<file path="src/rtl/acumulador_produtos_fd.sv">
`default_nettype none
// ============================================================================
// Module   : acumulador_produtos_fd
// Purpose  : Datapath of the product accumulator: accumulator register, the
//            single adder and the presented-sum register.
// Ports    : clk, rst      - clock, synchronous active-high reset
//            P_in          - unsigned product, zero-extended to ACC_W
//            acc_en        - acc <= acc + P_in
//            acc_ld_first  - acc <= P_in
//            acc_clr       - acc <= 0 (highest priority)
//            sum_ld        - sum_out <= acc + P_in
//            sum_out       - presented group sum
// Revision : 1.0 - initial release
// ============================================================================
module acumulador_produtos_fd #(
    parameter int IN_W  = 8,
    parameter int ACC_W = 10
) (
    input  logic             clk,
    input  logic             rst,
    input  logic [IN_W-1:0]  P_in,
    input  logic             acc_en,
    input  logic             acc_ld_first,
    input  logic             acc_clr,
    input  logic             sum_ld,
    output logic [ACC_W-1:0] sum_out
);

    logic [ACC_W-1:0] r_acc;
    logic [ACC_W-1:0] r_sum;
    logic [ACC_W-1:0] w_p_ext;
    logic [ACC_W-1:0] w_add;

    assign w_p_ext = ACC_W'(P_in);
    // Guard bits make this sum exact for up to 2^GUARD products.
    assign w_add   = r_acc + w_p_ext;

    always_ff @(posedge clk) begin
        if (rst) begin
            r_acc <= '0;
            r_sum <= '0;
        end else begin
            if (sum_ld) begin
                r_sum <= w_add;
            end
            if (acc_clr) begin
                r_acc <= '0;
            end else if (acc_ld_first) begin
                r_acc <= w_p_ext;
            end else if (acc_en) begin
                r_acc <= w_add;
            end
        end
    end

    assign sum_out = r_sum;

endmodule
`default_nettype wire

</file>
<file path="src/rtl/acumulador_produtos_uc.sv">
`default_nettype none
// ============================================================================
// Module   : acumulador_produtos_uc
// Purpose  : Control unit of the product accumulator. Holds the ACC/HOLD
//            state, the product counter of the current group and the sticky
//            lost flag, and drives the datapath enables.
// Ports    : clk, rst          - clock, synchronous active-high reset
//            clear            - group abort (acc, cnt, state, lost)
//            mul_done         - product valid this cycle
//            out_ack          - consumer accepts the presented sum
//            acc_en           - acc <= acc + product
//            acc_ld_first     - acc <= product (first product of a group)
//            acc_clr          - acc <= 0
//            sum_ld           - sum register <= acc + product
//            out_valid, stall - high while a result is presented (HOLD)
//            lost             - sticky: a product arrived in HOLD unaccepted
// Revision : 1.0 - initial release
// ============================================================================
module acumulador_produtos_uc #(
    parameter int N     = 4,
    parameter int CNT_W = 2
) (
    input  logic clk,
    input  logic rst,
    input  logic clear,
    input  logic mul_done,
    input  logic out_ack,
    output logic acc_en,
    output logic acc_ld_first,
    output logic acc_clr,
    output logic sum_ld,
    output logic out_valid,
    output logic stall,
    output logic lost
);

    typedef enum logic [0:0] {
        ST_ACC  = 1'b0,
        ST_HOLD = 1'b1
    } state_t;

    state_t             r_state;
    state_t             w_next_state;
    logic [CNT_W-1:0]   r_cnt;
    logic [CNT_W-1:0]   w_next_cnt;
    logic               r_lost;
    logic               w_next_lost;
    logic               w_last;

    // The current product closes the group when N-1 products are already in.
    assign w_last = (r_cnt == CNT_W'(N - 1));

    always_ff @(posedge clk) begin
        if (rst) begin
            r_state <= ST_ACC;
            r_cnt   <= '0;
            r_lost  <= 1'b0;
        end else begin
            r_state <= w_next_state;
            r_cnt   <= w_next_cnt;
            r_lost  <= w_next_lost;
        end
    end

    always_comb begin
        w_next_state = r_state;
        w_next_cnt   = r_cnt;
        w_next_lost  = r_lost;
        acc_en       = 1'b0;
        acc_ld_first = 1'b0;
        acc_clr      = 1'b0;
        sum_ld       = 1'b0;

        if (clear) begin
            // Abort wins over any product or acknowledge in the same cycle.
            w_next_state = ST_ACC;
            w_next_cnt   = '0;
            w_next_lost  = 1'b0;
            acc_clr      = 1'b1;
        end else begin
            case (r_state)
                ST_ACC: begin
                    if (mul_done) begin
                        if (w_last) begin
                            // Sum register captures acc + product directly,
                            // so the result appears one cycle after the
                            // last product while acc restarts from zero.
                            sum_ld       = 1'b1;
                            acc_clr      = 1'b1;
                            w_next_cnt   = '0;
                            w_next_state = ST_HOLD;
                        end else begin
                            acc_en     = 1'b1;
                            w_next_cnt = r_cnt + CNT_W'(1);
                        end
                    end
                end
                ST_HOLD: begin
                    if (out_ack) begin
                        w_next_state = ST_ACC;
                        if (mul_done) begin
                            // acc is already zero here; load starts the
                            // next group with this product.
                            acc_ld_first = 1'b1;
                            w_next_cnt   = CNT_W'(1);
                        end
                    end else if (mul_done) begin
                        w_next_lost = 1'b1;
                    end
                end
                default: begin
                    w_next_state = ST_ACC;
                end
            endcase
        end
    end

    assign out_valid = (r_state == ST_HOLD);
    assign stall     = (r_state == ST_HOLD);
    assign lost      = r_lost;

endmodule
`default_nettype wire

</file>
<file path="src/rtl/acumulador_produtos.sv">
`default_nettype none
// ============================================================================
// Module   : acumulador_produtos
// Purpose  : Sums groups of N unsigned products from an upstream multiplier
//            and presents each group sum with a valid/ack handshake.
// Ports    : clk, rst   - clock, synchronous active-high reset
//            clear      - abort current group, clears lost
//            mul_done   - one-cycle pulse, P_in valid
//            P_in       - 2*WIDTH-bit unsigned product
//            out_ack    - consumer accepts sum_out (only while out_valid)
//            sum_out    - group sum, ACC_W = 2*WIDTH+GUARD bits
//            out_valid  - sum_out valid, held until acknowledged
//            stall      - upstream must not start a new multiply
//            lost       - sticky, a product was dropped while holding
// Revision : 1.0 - initial release
// ============================================================================
module acumulador_produtos #(
    parameter int WIDTH = 4,
    parameter int N     = 4,
    parameter int GUARD = 2
) (
    input  logic                       clk,
    input  logic                       rst,
    input  logic                       clear,
    input  logic                       mul_done,
    input  logic [2*WIDTH-1:0]         P_in,
    input  logic                       out_ack,
    output logic [2*WIDTH+GUARD-1:0]   sum_out,
    output logic                       out_valid,
    output logic                       stall,
    output logic                       lost
);

    localparam int ACC_W = 2 * WIDTH + GUARD;
    localparam int CNT_W = (N > 1) ? $clog2(N) : 1;

    generate
        if (N < 2) begin : g_bad_n_min
            $error("acumulador_produtos: N must be at least 2");
        end
        if (N > (2 ** GUARD)) begin : g_bad_n_guard
            $error("acumulador_produtos: N exceeds 2^GUARD, sum could overflow");
        end
    endgenerate

    logic w_acc_en;
    logic w_acc_ld_first;
    logic w_acc_clr;
    logic w_sum_ld;

    acumulador_produtos_uc #(
        .N     (N),
        .CNT_W (CNT_W)
    ) u_uc (
        .clk          (clk),
        .rst          (rst),
        .clear        (clear),
        .mul_done     (mul_done),
        .out_ack      (out_ack),
        .acc_en       (w_acc_en),
        .acc_ld_first (w_acc_ld_first),
        .acc_clr      (w_acc_clr),
        .sum_ld       (w_sum_ld),
        .out_valid    (out_valid),
        .stall        (stall),
        .lost         (lost)
    );

    acumulador_produtos_fd #(
        .IN_W  (2 * WIDTH),
        .ACC_W (ACC_W)
    ) u_fd (
        .clk          (clk),
        .rst          (rst),
        .P_in         (P_in),
        .acc_en       (w_acc_en),
        .acc_ld_first (w_acc_ld_first),
        .acc_clr      (w_acc_clr),
        .sum_ld       (w_sum_ld),
        .sum_out      (sum_out)
    );

endmodule
`default_nettype wire
</file>
<file path="config.mk">
export PLATFORM = ihp-sg13g2
export DESIGN_NAME = acumulador_produtos
export DESIGN_NICKNAME = d
export VERILOG_FILES = /design/src/rtl/acumulador_produtos_fd.sv /design/src/rtl/acumulador_produtos_uc.sv /design/src/rtl/acumulador_produtos.sv
export SDC_FILE = /design/constraint.sdc
export NUM_CORES = 1
export LEC_CHECK = 0
export ABC_AREA = 1
export CAP_MARGIN = 20
export CORE_MARGIN = 20
export CORE_UTILIZATION = 60
export DETAILED_ROUTE_END_ITERATION = 16
export DONT_BUFFER_PORTS = 1
export HOLD_SLACK_MARGIN = 0.1
export PLACE_DENSITY_LB_ADDON = 0.1
export SETUP_SLACK_MARGIN = 0.4
export SLEW_MARGIN = 40
export SYNTH_ARGS = -nofsm -noshare
export SYNTH_HDL_FRONTEND = slang
export SYNTH_SLANG_ARGS = --single-unit
</file>
<file path="constraint.sdc">
create_clock -name clk -period 1.65 [get_ports clk]
set_clock_uncertainty 0.1 [all_clocks]
set_input_delay 0.4125 -clock clk [delete_from_list [all_inputs] [get_ports clk]]
set_output_delay 0.4125 -clock clk [all_outputs]
set_load 0.005 [all_outputs]
</file>
# == Word level (Yosys, flattened, before mapping) ==
# Index checks and enable logic that the tools add are counted.
# classes
bitwise_logic,2
eq_ne,4
n_addsub,2
n_mux,22
n_reduce_logical,6
# ops
operator,count
$mux 8,2
$mux 1,14
$add 10x8->10,1
$mux 2,4
$ne 2x2->1 const B,3
$reduce_and 3->1,2
$pmux 2 s2,1
$reduce_or 2->1,2
$reduce_or 3->1,1
$add 2x1->2 const B,1
$eq 2x2->1 const B,1
$not 1->1,2
$pmux 1 s2,1
$reduce_bool 2->1,1
# totals
elab_cells,42
ff_bits,24
output_inout_bits,13
in_bits,13

# == Logic depth before layout (Yosys ltp) ==
# Gate-level depths: netlist (run 1).
# logic_depth
ltp_word,7
mapped_depth,18
depth_no_buf,18

# == By module ==
# Synthesis (run 1) repeated with hierarchy kept, for this count alone.
# hier_totals
cells_unflattened,162
area_unflattened_um2,2467.3
# modules_own_cells
module,area_per_inst_um2,n_inst,seq_area_each_um2,cells_each
acumulador_produtos_fd,2030.0,1,979.8,129
acumulador_produtos_uc,437.2,1,196.0,33

# == Worst setup path before layout (run 1) ==
# OpenSTA, ideal clock, no wires.
# synth_timing
path_type,input to register
startpoint,input port P_in[0]
endpoint,register u_fd.r_acc[9]
n_path_buf,0
setup_slack_ps,80
arrival_ps,1345
setup_time_ps,125
required_ps,1425
path_stages,17
path_cell_list,nand2_2 > o21ai_1 > nand2_1 > nand2_2 > nand2_2 > nand2_2 > nand2_2 > nand2_2 > nand2_2 > nand2_2 > nand2_2 > nand2_2 > nand2_2 > nand2_2 > nand3_1 > nand2_2 > a21oi_2
# synth_via
elab_chain_cells,1
# synth_rtl
element,line,rtl
"start, declared",acumulador_produtos.sv:26,"input logic [2*WIDTH-1:0] P_in,"
$add 10x8->10,acumulador_produtos_fd.sv:36,assign w_add = r_acc + w_p_ext;
"end signal, assigned",acumulador_produtos_fd.sv:49,r_acc <= w_p_ext;
"end signal, assigned",acumulador_produtos_fd.sv:51,r_acc <= w_add;
"end, declared",acumulador_produtos_fd.sv:29,logic [ACC_W-1:0] r_acc;
# No other way between the ends.
# A chain may end at the register's enable or synchronous reset.

# == Worst setup path in the final report (run 1) ==
# layout_timing
startpoint,input port P_in[0]
endpoint,"register u_fd.r_sum[9], in the netlist u_fd.sum_out[9]"
# layout_via
elab_chain_cells,1
# layout_rtl
element,line,rtl
$add 10x8->10,acumulador_produtos_fd.sv:36,
"end signal, assigned",acumulador_produtos_fd.sv:44,r_sum <= w_add;
"end, declared",acumulador_produtos_fd.sv:30,logic [ACC_W-1:0] r_sum;
# No other way between the ends.

==> summary.md, run 1 <==
| Metric | Value |
|---|---|
| Final antenna-violating net count | `0` |
| Die height | `103 µm` |
| F_max | `between 700 and 800 MHz` |
| WL Metal4 | `136 µm` |
| CP endpoint kind | `flop` |
| Cell with the most instances after synthesis | `dfrbpq_1` |
| Top-area cell type share of the netlist area | `0.490` |
| GPL Wtd Cong | `0.477` |
| Pin count of the biggest net entering global routing | `9` |
| Initial Util | `0.631` |
| Largest area contributor in the netlist | `dfrbpq_1` |
| Worst-path clk slew | `60 ps` |
| Max cap viols | `0` |
| CP most frequent cell | `nand2_2` |
| Number of port buffers | `0` |
| Half-perimeter wire length after placement | `between 3 and 4 mm` |
| Period minus WS final | `1400 ps` |
| R2R depth | `18` |
| Pwr dens | `around 360 mW/mm²` |
| Wirelength per Cell | `20.0 µm` |
| Crit path from | `P_in[0]` |
| Root buffer cell | `buf_2` |
| Core Box Area | `about 0.0038 mm²` |
| Longest Clk Path Bufs | `2` |
| Post-Syn Area | `~0.0024 mm²` |
| TritonCTS buffer count | `5` |
| Layout area overhead | `19.1%` |
| Placed Area | `approximately 0.0026 mm²` |
| Crit path kind | `input port to flop` |
| Worst-margin pin slew | `187 ps` |
| CTS H-tree lvls | `2` |
| TritonRoute pass-1 iters | `4` |
| Ys Warns | `1` |
| Crit start category | `input port` |
| Synth Area per Inst | `15.2 µm²` |
| Setup-failing EPs final | `0` |
| Slowest cell on the critical path | `o21ai_1` |
| DRC viols | `0` |
| VDD IR max | `roughly 0.0036 V` |
| Final instance area | `0.00286 mm²` |
| Pre-CTS WS | `~28 ps` |
| Routed WL | `between 4 and 5 mm` |
| Fin cells | `213` |
| CP Max Fanout | `3` |
| Initial DRC count | `64` |
| Core Util, Final | `0.751` |
| I/O pin count | `26` |
| R2R Path Start | `u_fd.r_acc[0]` |
| Max-fanout violation count | `0` |
| CTS sink count | `24` |
| FF-to-FF End | `u_fd.sum_out[9]` |
| Post-route setup slack | `about 250 ps` |
| RSZ-0062 raised after global routing | `yes` |
| Post-route setup TNS | `0 ps` |
| Die extent in x | `103 µm` |
| Distinct cells, synth | `17` |
| Share of cells above drive strength 1 | `0.183` |
| Routed Metal2 length | `2.30 mm` |
| Die ar. | `approximately 0.011 mm²` |
| GRT overflow | `0` |
| GRT Total Usage | `0.0556` |
| Slew margin rel. | `0.925` |
| Dominant synthesized flop cell | `dfrbpq_1` |
| CP Cell Sequence | `nand2_2 > o21ai_1 > nand2_1 > nand2_2 > nand2_2 > nand2_2 > nand2_2 > nand2_2 > nand2_2 > nand2_2 > nand2_2 > nand2_2 > nand2_2 > nand2_2 > nand2_2 > nand2_2 > nand2_2 > a21oi_2` |
| # hold bufs at CTS | `0` |
| Number of diodes | `0` |
| Yosys reg bits | `24` |
| Seq/Total Area, Yosys | `0.490` |
| Tot Pwr | `1.04 mW` |
| Data required, critical path | `1630 ps` |
| Crit path DAT | `1380 ps` |
| Hold slack | `about 210 ps` |
| Synth top cells by count | `24 x dfrbpq_1, 22 x a21oi_1, 20 x inv_1` |
| Routed Metal3 length | `1.82 mm` |
| HP Class | `flop to flop` |
| Worst path max stage delay | `roughly 110 ps` |
| Dominant cells by area after synthesis | `dfrbpq_1 49%, a21oi_1 8.3%, xor2_1 7.3%` |
| Fin crit share | `0.849` |
| Initial antenna violation count | `0` |
| Number of well taps | `0` |
| Status | `finished, final reports clean` |
| First-pass GRT wire length | `6.55 mm` |
| Slew Limit Fails | `0` |
| Placement Rows | `16` |
| Worst setup path endpoint | `u_fd.sum_out[9]` |
| DR vias/cell | `5.41` |
| Vias | `1153` |
| Reg2Reg Setup Slack | `250 ps` |
| Final nets | `228` |
| CTS tree | `done` |
| Placed cell count | `about 190` |
| Lkg Pwr | `73.6 nW` |
| Number of global-route vias before repair | `1125` |
| Worst-skew pair later-pin latency | `approximately 200 ps` |
| Post-Syn Instances | `approximately 160` |
| Final hold vios | `0` |
critical path, delay by kind of cell:
family	cells	cell delay, ps
simple gates	16	800
compound gates	2	170
cells in the final DEF, fill, tap and decap left out, drive strengths merged:
master  Yosys  routed
nor2b       1       1
dfrbpq     24      24
buf         4      36
xnor2       3       3
a21oi      24      24
nor2        9       9
nor3        1       1
nand3       3       3
inv        20      20
nand4       1       1
nand2      32      32
a22oi       8       8
xor2       12      12
o21ai      15      15
tiehi       1      24
worst min-delay path by stage:
stage | slack, ps | to | cells past startpoint | start
6_report | 210 | u_uc.lost | 2 | u_uc.lost
3_3_place_gp | 180 | u_uc.r_cnt[1] | 2 | u_uc.r_cnt[1]
2_1_floorplan | 160 | u_uc.r_cnt[1] | 2 | u_uc.r_cnt[1]
4_1_cts | 220 | u_uc.lost | 2 | mul_done
5_1_grt | 210 | u_uc.lost | 2 | mul_done
3_5_place_dp | 200 | u_uc.r_cnt[1] | 2 | u_uc.r_cnt[1]
timing repair:
item,4_1_cts,5_1_grt
setup buffers,19,3
endpoints found under the hold margin,0,0
gates resized for setup,7,10
pin swaps,5,9
setup endpoints to repair,18,21
logic make-up (layout without fill, tap and decap cells):
group | after synthesis | in the layout | share of synthesized area
AO/OA/AOI/OAI | 47 | 47 | 0.188
XOR/XNOR | 15 | 15 | 0.0908
buffers and inverters | 24 | 56 | 0.0575
flip-flops | 24 | 24 | 0.490
other | 1 | 24 | 0.00303
AND/OR/NAND/NOR | 47 | 47 | 0.170
report_power, final:
part           switching [mW]  internal [mW]
combinational          0.0477         0.0254
clock                   0.114         0.0607
sequential            0.00431          0.790
total                   0.166          0.876
sequential cells by signal, summed over array words and instances, names as in the netlist:
signal and cells:
u_fd.r_acc 10, u_uc.r_cnt 2, u_fd.sum_out 10, u_uc.out_valid 1
u_uc.lost 1
final cells by class:
type / instances / area (µm²)
multi-input cells: 109 / 1110
flip-flops and latches: 24 / 1180
inverters: 20 / 109
clock buffers: 5 / 45.4
repair buffers: 31 / 238
fillers: 172 / 945
tie cells: 24 / 174
per-layer routing:
layer / part of all wire / track usage / vias to the layer above
Metal5: 0 / 0 / -
Metal4: 0.032 / 0 / 0
Metal3: 0.43 / 0.0838 / 36
Metal2: 0.54 / 0.147 / 494
Metal1: - / - / 623
Note: power is estimated with default switching activity, not from simulation.
==> run 2, diff against run 1 <==
--- a/config.mk
+++ b/config.mk
@@ -5,7 +5,7 @@
 export SDC_FILE = /design/constraint.sdc
 export NUM_CORES = 1
 export LEC_CHECK = 0
-export ABC_AREA = 1
+export ABC_AREA = 0
 export CAP_MARGIN = 20
 export CORE_MARGIN = 20
 export CORE_UTILIZATION = 60
==> constraint.sdc (replaced) <==
create_clock -name clk -period 1.45 [get_ports clk]
set_clock_uncertainty 0.1 [all_clocks]
set_input_delay 0.3625 -clock clk [delete_from_list [all_inputs] [get_ports clk]]
set_output_delay 0.3625 -clock clk [all_outputs]
set_load 0.005 [all_outputs]
==> run 2 against run 1 <==
Worst hold slack got worse by 96 ps; register-to-register slack got worse by 250 ps; first-iteration DRC count rose to 2.6 times the previous value; critical path type is now flop to flop; critical path depth fell by 9; sequential power rose by 14%.
==> summary.md, run 2 <==
| Metric | Value |
|---|---|
| Status | `finished, final reports clean` |
| Biggest regs | `u_fd.r_acc x10, u_fd.sum_out x10, u_uc.r_cnt x2` |
| GRT overflow | `0` |
| Dominant cells by area after synthesis | `dfrbpq_1 37%, a21oi_1 6.8%, o21ai_1 5.7%` |
| Routed Metal2 length | `3.80 mm` |
| Commonest non-fill, non-tap cell in the layout | `buf_1` |
| Slowest cell on the critical path | `dfrbpq_2` |
| Crit start category | `flop` |
| Placement Rows | `18` |
| Post-Syn Area | `0.00321 mm²` |
| R2R depth | `9` |
| Data required, critical path | `between 1000 and 1500 ps` |
| Routed Metal3 length | `3.32 mm` |
| Post-Syn Instances | `236` |
| VDD IR max | `0.00558 V` |
| Ys Warns | `1` |
| Wirelength per Cell | `24.0 µm` |
| Worst-skew pair later-pin latency | `200 ps` |
| Fin cells | `335` |
| Yosys reg bits | `24` |
| Max cap viols | `0` |
| Routed WL | `8.04 mm` |
| Synth Area per Inst | `13.6 µm²` |
| Pwr dens | `312 mW/mm²` |
| Half-perimeter wire length after placement | `4.96 mm` |
| Placed cell count | `284` |
| Root buffer cell | `buf_4` |
| CP endpoint kind | `flop` |
| Dominant synthesized flop cell | `dfrbpq_1` |
| Number of diodes | `0` |
| Vias | `2166` |
| Pin count of the biggest net entering global routing | `10` |
| Initial antenna violation count | `0` |
| Setup-failing EPs final | `0` |
| CP Max Fanout | `5` |
| DR vias/cell | `6.47` |
| TritonCTS buffer count | `5` |
| Worst-path clk slew | `50 ps` |
| DRC viols | `0` |
| Lkg Pwr | `~72 nW` |
| HP Class | `input port to flop` |
| F_max | `approximately 690 MHz` |
| Die ar. | `0.0128 mm²` |
| Crit path DAT | `1420 ps` |
| Filler instances | `~180` |
| Core Box Area | `0.00493 mm²` |
| Longest Clk Path Bufs | `2` |
| CTS H-tree lvls | `2` |
| Number of port buffers | `0` |
| CTS tree | `done` |
| Distinct cells, synth | `32` |
| Slew Limit Fails | `0` |
| Initial Util | `0.650` |
| Worst-margin pin slew | `214 ps` |
| Crit path kind | `flop to flop` |
| Seq/Total Area, Yosys | `0.367` |
| FF-to-FF End | `u_fd.r_acc[6]` |
| Post-synthesis simple-gate area fraction | `0.315` |
| Layout area overhead | `32.3%` |
| Period minus WS final | `1450 ps` |
| Die extent in x | `113 µm` |
| Mux share of post-synthesis cell area | `0.00566` |
| Worst setup path endpoint | `u_fd.r_acc[6]` |
| GPL Wtd Cong | `0.484` |
| Most frequent cells in the layout | `57 x buf_1, 24 x tiehi, 20 x o21ai_1, 19 x nand2_1` |
| Initial DRC count | `between 150 and 200` |
| Number of global-route vias before repair | `a little under 2000` |
| XOR/XNOR share of the synthesized area | `0.0317` |
| Compound-cell area share of the yosys netlist | `0.229` |
| WL Metal4 | `882 µm` |
| I/O pin count | `26` |
| Final antenna-violating net count | `0` |
| Tot Pwr | `1.32 mW` |
| Worst path max stage delay | `210 ps` |
| Top-area cell type share of the netlist area | `0.367` |
| First-pass GRT wire length | `11.1 mm` |
| Core Util, Final | `0.860` |
| Largest area contributor in the netlist | `dfrbpq_1` |
| Reg2Reg Setup Slack | `between 1 and 1.5 ps` |
| GRT Total Usage | `0.0770` |
| Number of well taps | `0` |
| RSZ-0062 raised after global routing | `yes` |
| TritonRoute pass-1 iters | `4` |
| CP Cell Sequence | `a22oi_1 > o21ai_1 > buf_2 > buf_1 > buf_2 > o21ai_1 > o21ai_1 > and4_1 > or4_1` |
| Max-fanout violation count | `0` |
| Fin crit share | `0.999` |
| # hold bufs at CTS | `0` |
| Slew margin rel. | `0.915` |
| Synth top cells by count | `24 x a21oi_1, 24 x dfrbpq_1, 23 x nand2_1` |
| Share of cells above drive strength 1 | `0.218` |
| Largest family of logic cells by synthesized area | `simple AND/OR/NAND/NOR gates` |
| R2R Path Start | `u_fd.r_acc[1]` |
| Crit path from | `u_fd.r_acc[1]` |
| CTS sink count | `24` |
| Final hold vios | `0` |
| CP most frequent cell | `o21ai_1` |
| Final nets | `350` |
| Die height | `113 µm` |
==> run 2: cell count changes after synthesis, sizes merged, moves of 8 or more <==
cell | previous run | this run
nor2 | 9 | 22
inv | 20 | 12
xor2 | 12 | 1
a21o | 0 | 8
nor3 | 1 | 9
==> run 2: what timing repair did <==
item                       4_1_cts  5_1_grt
setup endpoints to repair       20       23
hold endpoints to repair         0        0
gates resized for setup         14       37
pin swaps                       13       25
setup buffers                   29       17
==> run 2: cell families (layout without fill, tap and decap cells) <==
| logic type | after synthesis | count (layout) |
|---|---|---|
| AO/OA/AOI/OAI | 71 | 71 |
| XOR/XNOR | 7 | 7 |
| buffers and inverters | 22 | 98 |
| other | 1 | 24 |
| multiplexers | 1 | 1 |
| flip-flops | 24 | 24 |
| AND/OR/NAND/NOR | 110 | 110 |
==> run 2: per-layer routing <==
metal   GRT usage  part of all wire  up-vias
Metal4   0.000383              0.11        2
Metal1          -                 -     1039
Metal3      0.120              0.41      133
Metal5          0            0.0035        -
Metal2      0.198              0.47      992
==> run 2: worst min-delay path by stage <==
stage | from | endpoint | depth (start not counted)
global route | rst | u_fd.sum_out[2] | 1
floorplan | u_uc.lost | u_uc.lost | 2
CTS | rst | u_fd.sum_out[2] | 1
detailed placement | u_uc.lost | u_uc.lost | 2
global placement | u_fd.sum_out[2] | u_fd.sum_out[2] | 2
finish | rst | u_fd.sum_out[2] | 1
==> run 2: report_power, final <==
part | internal [mW] | total, mW | switching, mW
logic | 0.0563 | 0.145 | 0.0887
clock network | 0.127 | 0.271 | 0.144
registers | 0.903 | 0.907 | 0.00385
==> run 2: stage by stage <==
stage / instance area [µm²] / hold slack [ps] / worst slack (ps) / TNS, ps
after global routing: 4240 / 105 / -87.4 / -534
after floorplan: 3450 / 174 / -75.0 / -184
after CTS: 3900 / 114 / 80.8 / 0
final: 4240 / 116 / 1.43 / 0
after detailed placement: 3570 / 205 / -114 / -429
after global placement: 3570 / 200 / -76.4 / -227
==> run 2: critical path, delay by kind of cell, from the launching register on <==
kind | cells | cell delay (ps)
buf+inv | 3 | 260
compound gates | 4 | 440
simple gates | 2 | 320
flops | 1 | 210
==> run 2: cell type report <==
cell class | count | area [µm²] | area share
Clock buffer | 5 | 72.6 | 0.0171
Inverter | 12 | 65.3 | 0.0154
Multi-Input combinational cell | 189 | 2020 | 0.477
Sequential cell | 24 | 1190 | 0.281
Tie cell | 24 | 174 | 0.0411
Timing Repair Buffer | 81 | 715 | 0.169
==> run 3, diff against run 2 <==
--- a/config.mk
+++ b/config.mk
@@ -17,4 +17,5 @@
 export SLEW_MARGIN = 40
 export SYNTH_ARGS = -nofsm -noshare
 export SYNTH_HDL_FRONTEND = slang
+export SYNTH_HIERARCHICAL = 1
 export SYNTH_SLANG_ARGS = --single-unit
==> constraint.sdc (replaced) <==
create_clock -name clk -period 1.5 [get_ports clk]
set_clock_uncertainty 0.1 [all_clocks]
set_input_delay 0.375 -clock clk [delete_from_list [all_inputs] [get_ports clk]]
set_output_delay 0.375 -clock clk [all_outputs]
set_load 0.005 [all_outputs]
==> run 3 against run 2 <==
The flow now finishes with violations (negative setup slack); sequential share of layout area decreased by 0.26 points; synthesized cell count increased by 7.6%; die area increased by 5.6%; sequential power decreased by 3.1%; combinational power decreased by 14%; utilization decreased by 7.8 points; worst hold slack improved by 19 ps; global-route usage decreased by 0.84 points; maximum frequency decreased by 4.9%; cell count decreased by 6.9%; clock power decreased by 3%; critical path type unchanged; critical endpoint is now u_fd/r_acc[9]; largest power group unchanged.
==> summary.md, run 3 <==
| Metric | Value |
|---|---|
| Largest area contributor in the netlist | `dfrbpq_1` |
| Lkg Pwr | `105 nW` |
| Number of port buffers | `0` |
| GRT Total Usage | `0.0686` |
| Initial Util | `0.640` |
| Routed Metal3 length | `3.01 mm` |
| Crit path DAT | `roughly 1500 ps` |
| VDD IR max | `about 0.0036 V` |
| WL Metal4 | `between 200 and 250 µm` |
| Final hold vios | `0` |
| Worst-skew pair later-pin latency | `190 ps` |
| # hold bufs at CTS | `0` |
| Top delay family on crit path | `compound AO/OA/AOI/OAI gates` |
| R2R Path Start | `u_fd/r_acc[0]` |
| TritonRoute pass-1 iters | `4` |
| CP most frequent cell | `a221oi_1` |
| Placed cell count | `289` |
| Final instance area | `0.00426 mm²` |
| CTS H-tree lvls | `2` |
| CP Cell Sequence | `nand2_2 > o21ai_1 > buf_1 > a221oi_1 > a221oi_1 > a221oi_1 > buf_4 > or3_2 > a21oi_2` |
| Final antenna-violating net count | `0` |
| Fin cells | `312` |
| First-pass GRT wire length | `roughly 11 mm` |
| GRT overflow | `0` |
| Max cap viols | `0` |
| Share of cells above drive strength 1 | `0.228` |
| Worst-path clk slew | `50 ps` |
| DR top layer | `Metal4` |
| Root buffer cell | `buf_4` |
| Period minus WS final | `approximately 1500 ps` |
| HP Class | `input port to flop` |
| GPL Wtd Cong | `0.512` |
| CTS tree | `done` |
| Setup-failing EPs final | `4` |
| Synth Area per Inst | `13.7 µm²` |
| CP endpoint kind | `flop` |
| Synth top cells by count | `24 x a21oi_1, 24 x dfrbpq_1, 24 x nor2_1` |
| Initial DRC count | `between 60 and 70` |
| Worst path max stage delay | `220 ps` |
| Crit start category | `flop` |
| Dominant cells by area after synthesis | `dfrbpq_1 34%, a21oi_1 6.2%, nor2_1 5.0%` |
| Most frequent cells in the layout | `29 x buf_1, 24 x tiehi, 19 x o21ai_1, 19 x dfrbpq_1, 16 x a21oi_1` |
| Longest Clk Path Bufs | `2` |
| Number of global-route vias before repair | `~1900` |
| Crit path from | `u_fd/r_acc[0]` |
| Die height | `~120 µm` |
| Pre-CTS WS | `-108 ps` |
| Slew Limit Fails | `0` |
| Max-fanout violation count | `0` |
| Status | `finished with violations` |
| Routed Metal2 length | `around 3.7 mm` |
| Final nets | `327` |
| Biggest regs | `u_fd/r_acc x10, u_fd/sum_out x10, u_uc/r_cnt x2` |
| Yosys reg bits | `24` |
| Layout area overhead | `22.2%` |
| Ys Warns | `5` |
| HP Start | `rst` |
| Worst-margin pin slew | `approximately 210 ps` |
| Top-area cell type share of the netlist area | `0.337` |
| Wirelength per Cell | `22.2 µm` |
| Slew margin rel. | `0.916` |
| DRC viols | `0` |
| I/O pin count | `26` |
| WP buf/inv | `2` |
| Number of diodes | `0` |
| CP Max Fanout | `8` |
| Post-route setup slack | `-23.3 ps` |
| Commonest non-fill, non-tap cell in the layout | `buf_1` |
| Seq/Total Area, Yosys | `0.337` |
| Die extent in x | `116 µm` |
| DR vias/cell | `6.26` |
| TritonCTS buffer count | `5` |
| Post-route setup TNS | `-51.3 ps` |
| Data required, critical path | `between 1000 and 1500 ps` |
| Placement Rows | `19` |
| Post-Syn Instances | `approximately 250` |
| Post-Syn Area | `around 0.0035 mm²` |
| Fin crit share | `1.02` |
| Initial antenna violation count | `0` |
| Slowest cell on the critical path | `a221oi_1` |
| Vias | `just under 2000` |
| Pwr dens | `298 mW/mm²` |
| Number of well taps | `0` |
| CTS sink count | `24` |
| Distinct cells, synth | `34` |
| Die ar. | `0.0135 mm²` |
| Crit path kind | `flop to flop` |
| Failing checks | `negative setup slack` |
| Core Box Area | `between 0.005 and 0.006 mm²` |
| F_max | `~660 MHz` |
| Dominant synthesized flop cell | `dfrbpq_1` |
| Routed WL | `between 6 and 7 mm` |
| RSZ-0062 raised after global routing | `yes` |
| Half-perimeter wire length after placement | `4.70 mm` |
| Pin count of the biggest net entering global routing | `15` |
| Core Util, Final | `0.782` |
| Placed Area | `0.00368 mm²` |
==> run 3: layer usage <==
metal   track usage  vias up
Metal4            0        0
Metal5            0        -
Metal1            -      993
Metal3        0.109       57
Metal2        0.173      904
==> run 3: layout make-up <==
cell class	count	area [µm²]
tie	24	174
fill	221	1190
clock buffer	5	72.6
sequential	24	1180
inverter	14	87.1
multi-input combinational	195	2120
timing repair buffer	50	619
==> run 3: worst register-to-register path, delay by kind of cell (launching register included) <==
kind | cells | stage delay (ps)
AOI/OAI and AO/OA | 5 | 610
and+or+nand+nor | 2 | 250
buffers and inverters | 2 | 230
DFF | 1 | 210
==> run 3: worst paths after layout <==
check                                        to  slack (ps)  cells after the start
worst max-delay path              u_fd/r_acc[9]         -20                      9
worst min-delay path            u_fd/sum_out[3]         140                      1
worst max register to register    u_fd/r_acc[9]         -20                      9
worst min register to register        u_uc/lost         200                      2
==> run 3: cells by family after synthesis <==
group                     share of synthesized area
and+or+nand+nor                               0.284
xor gates and xnor gates                     0.0625
muxes                                        0.0328
other                                       0.00416
buffers and inverters                        0.0864
AOI/OAI and AO/OA                             0.193
DFF                                           0.337
==> run 3: repair_timing <==
item | in CTS | in global routing
setup endpoints to repair | 20 | 20
pin swaps | 13 | 23
setup buffers | 10 | 8
resized for setup | 36 | 28
gates cloned | 0 | 0
==> run 3: metrics by stage <==
step / power, mW / hold slack (ps)
floorplan: 0.997 / 169
global placement: 0.990 / 201
detailed placement: 0.993 / 197
CTS: 1.26 / 140
global route: 1.31 / 133
finish: 1.27 / 135
==> run 3: power by group <==
group	internal [mW]	switching [mW]
Sequential	0.872	0.00632
Clock	0.123	0.141
Combinational	0.0580	0.0669
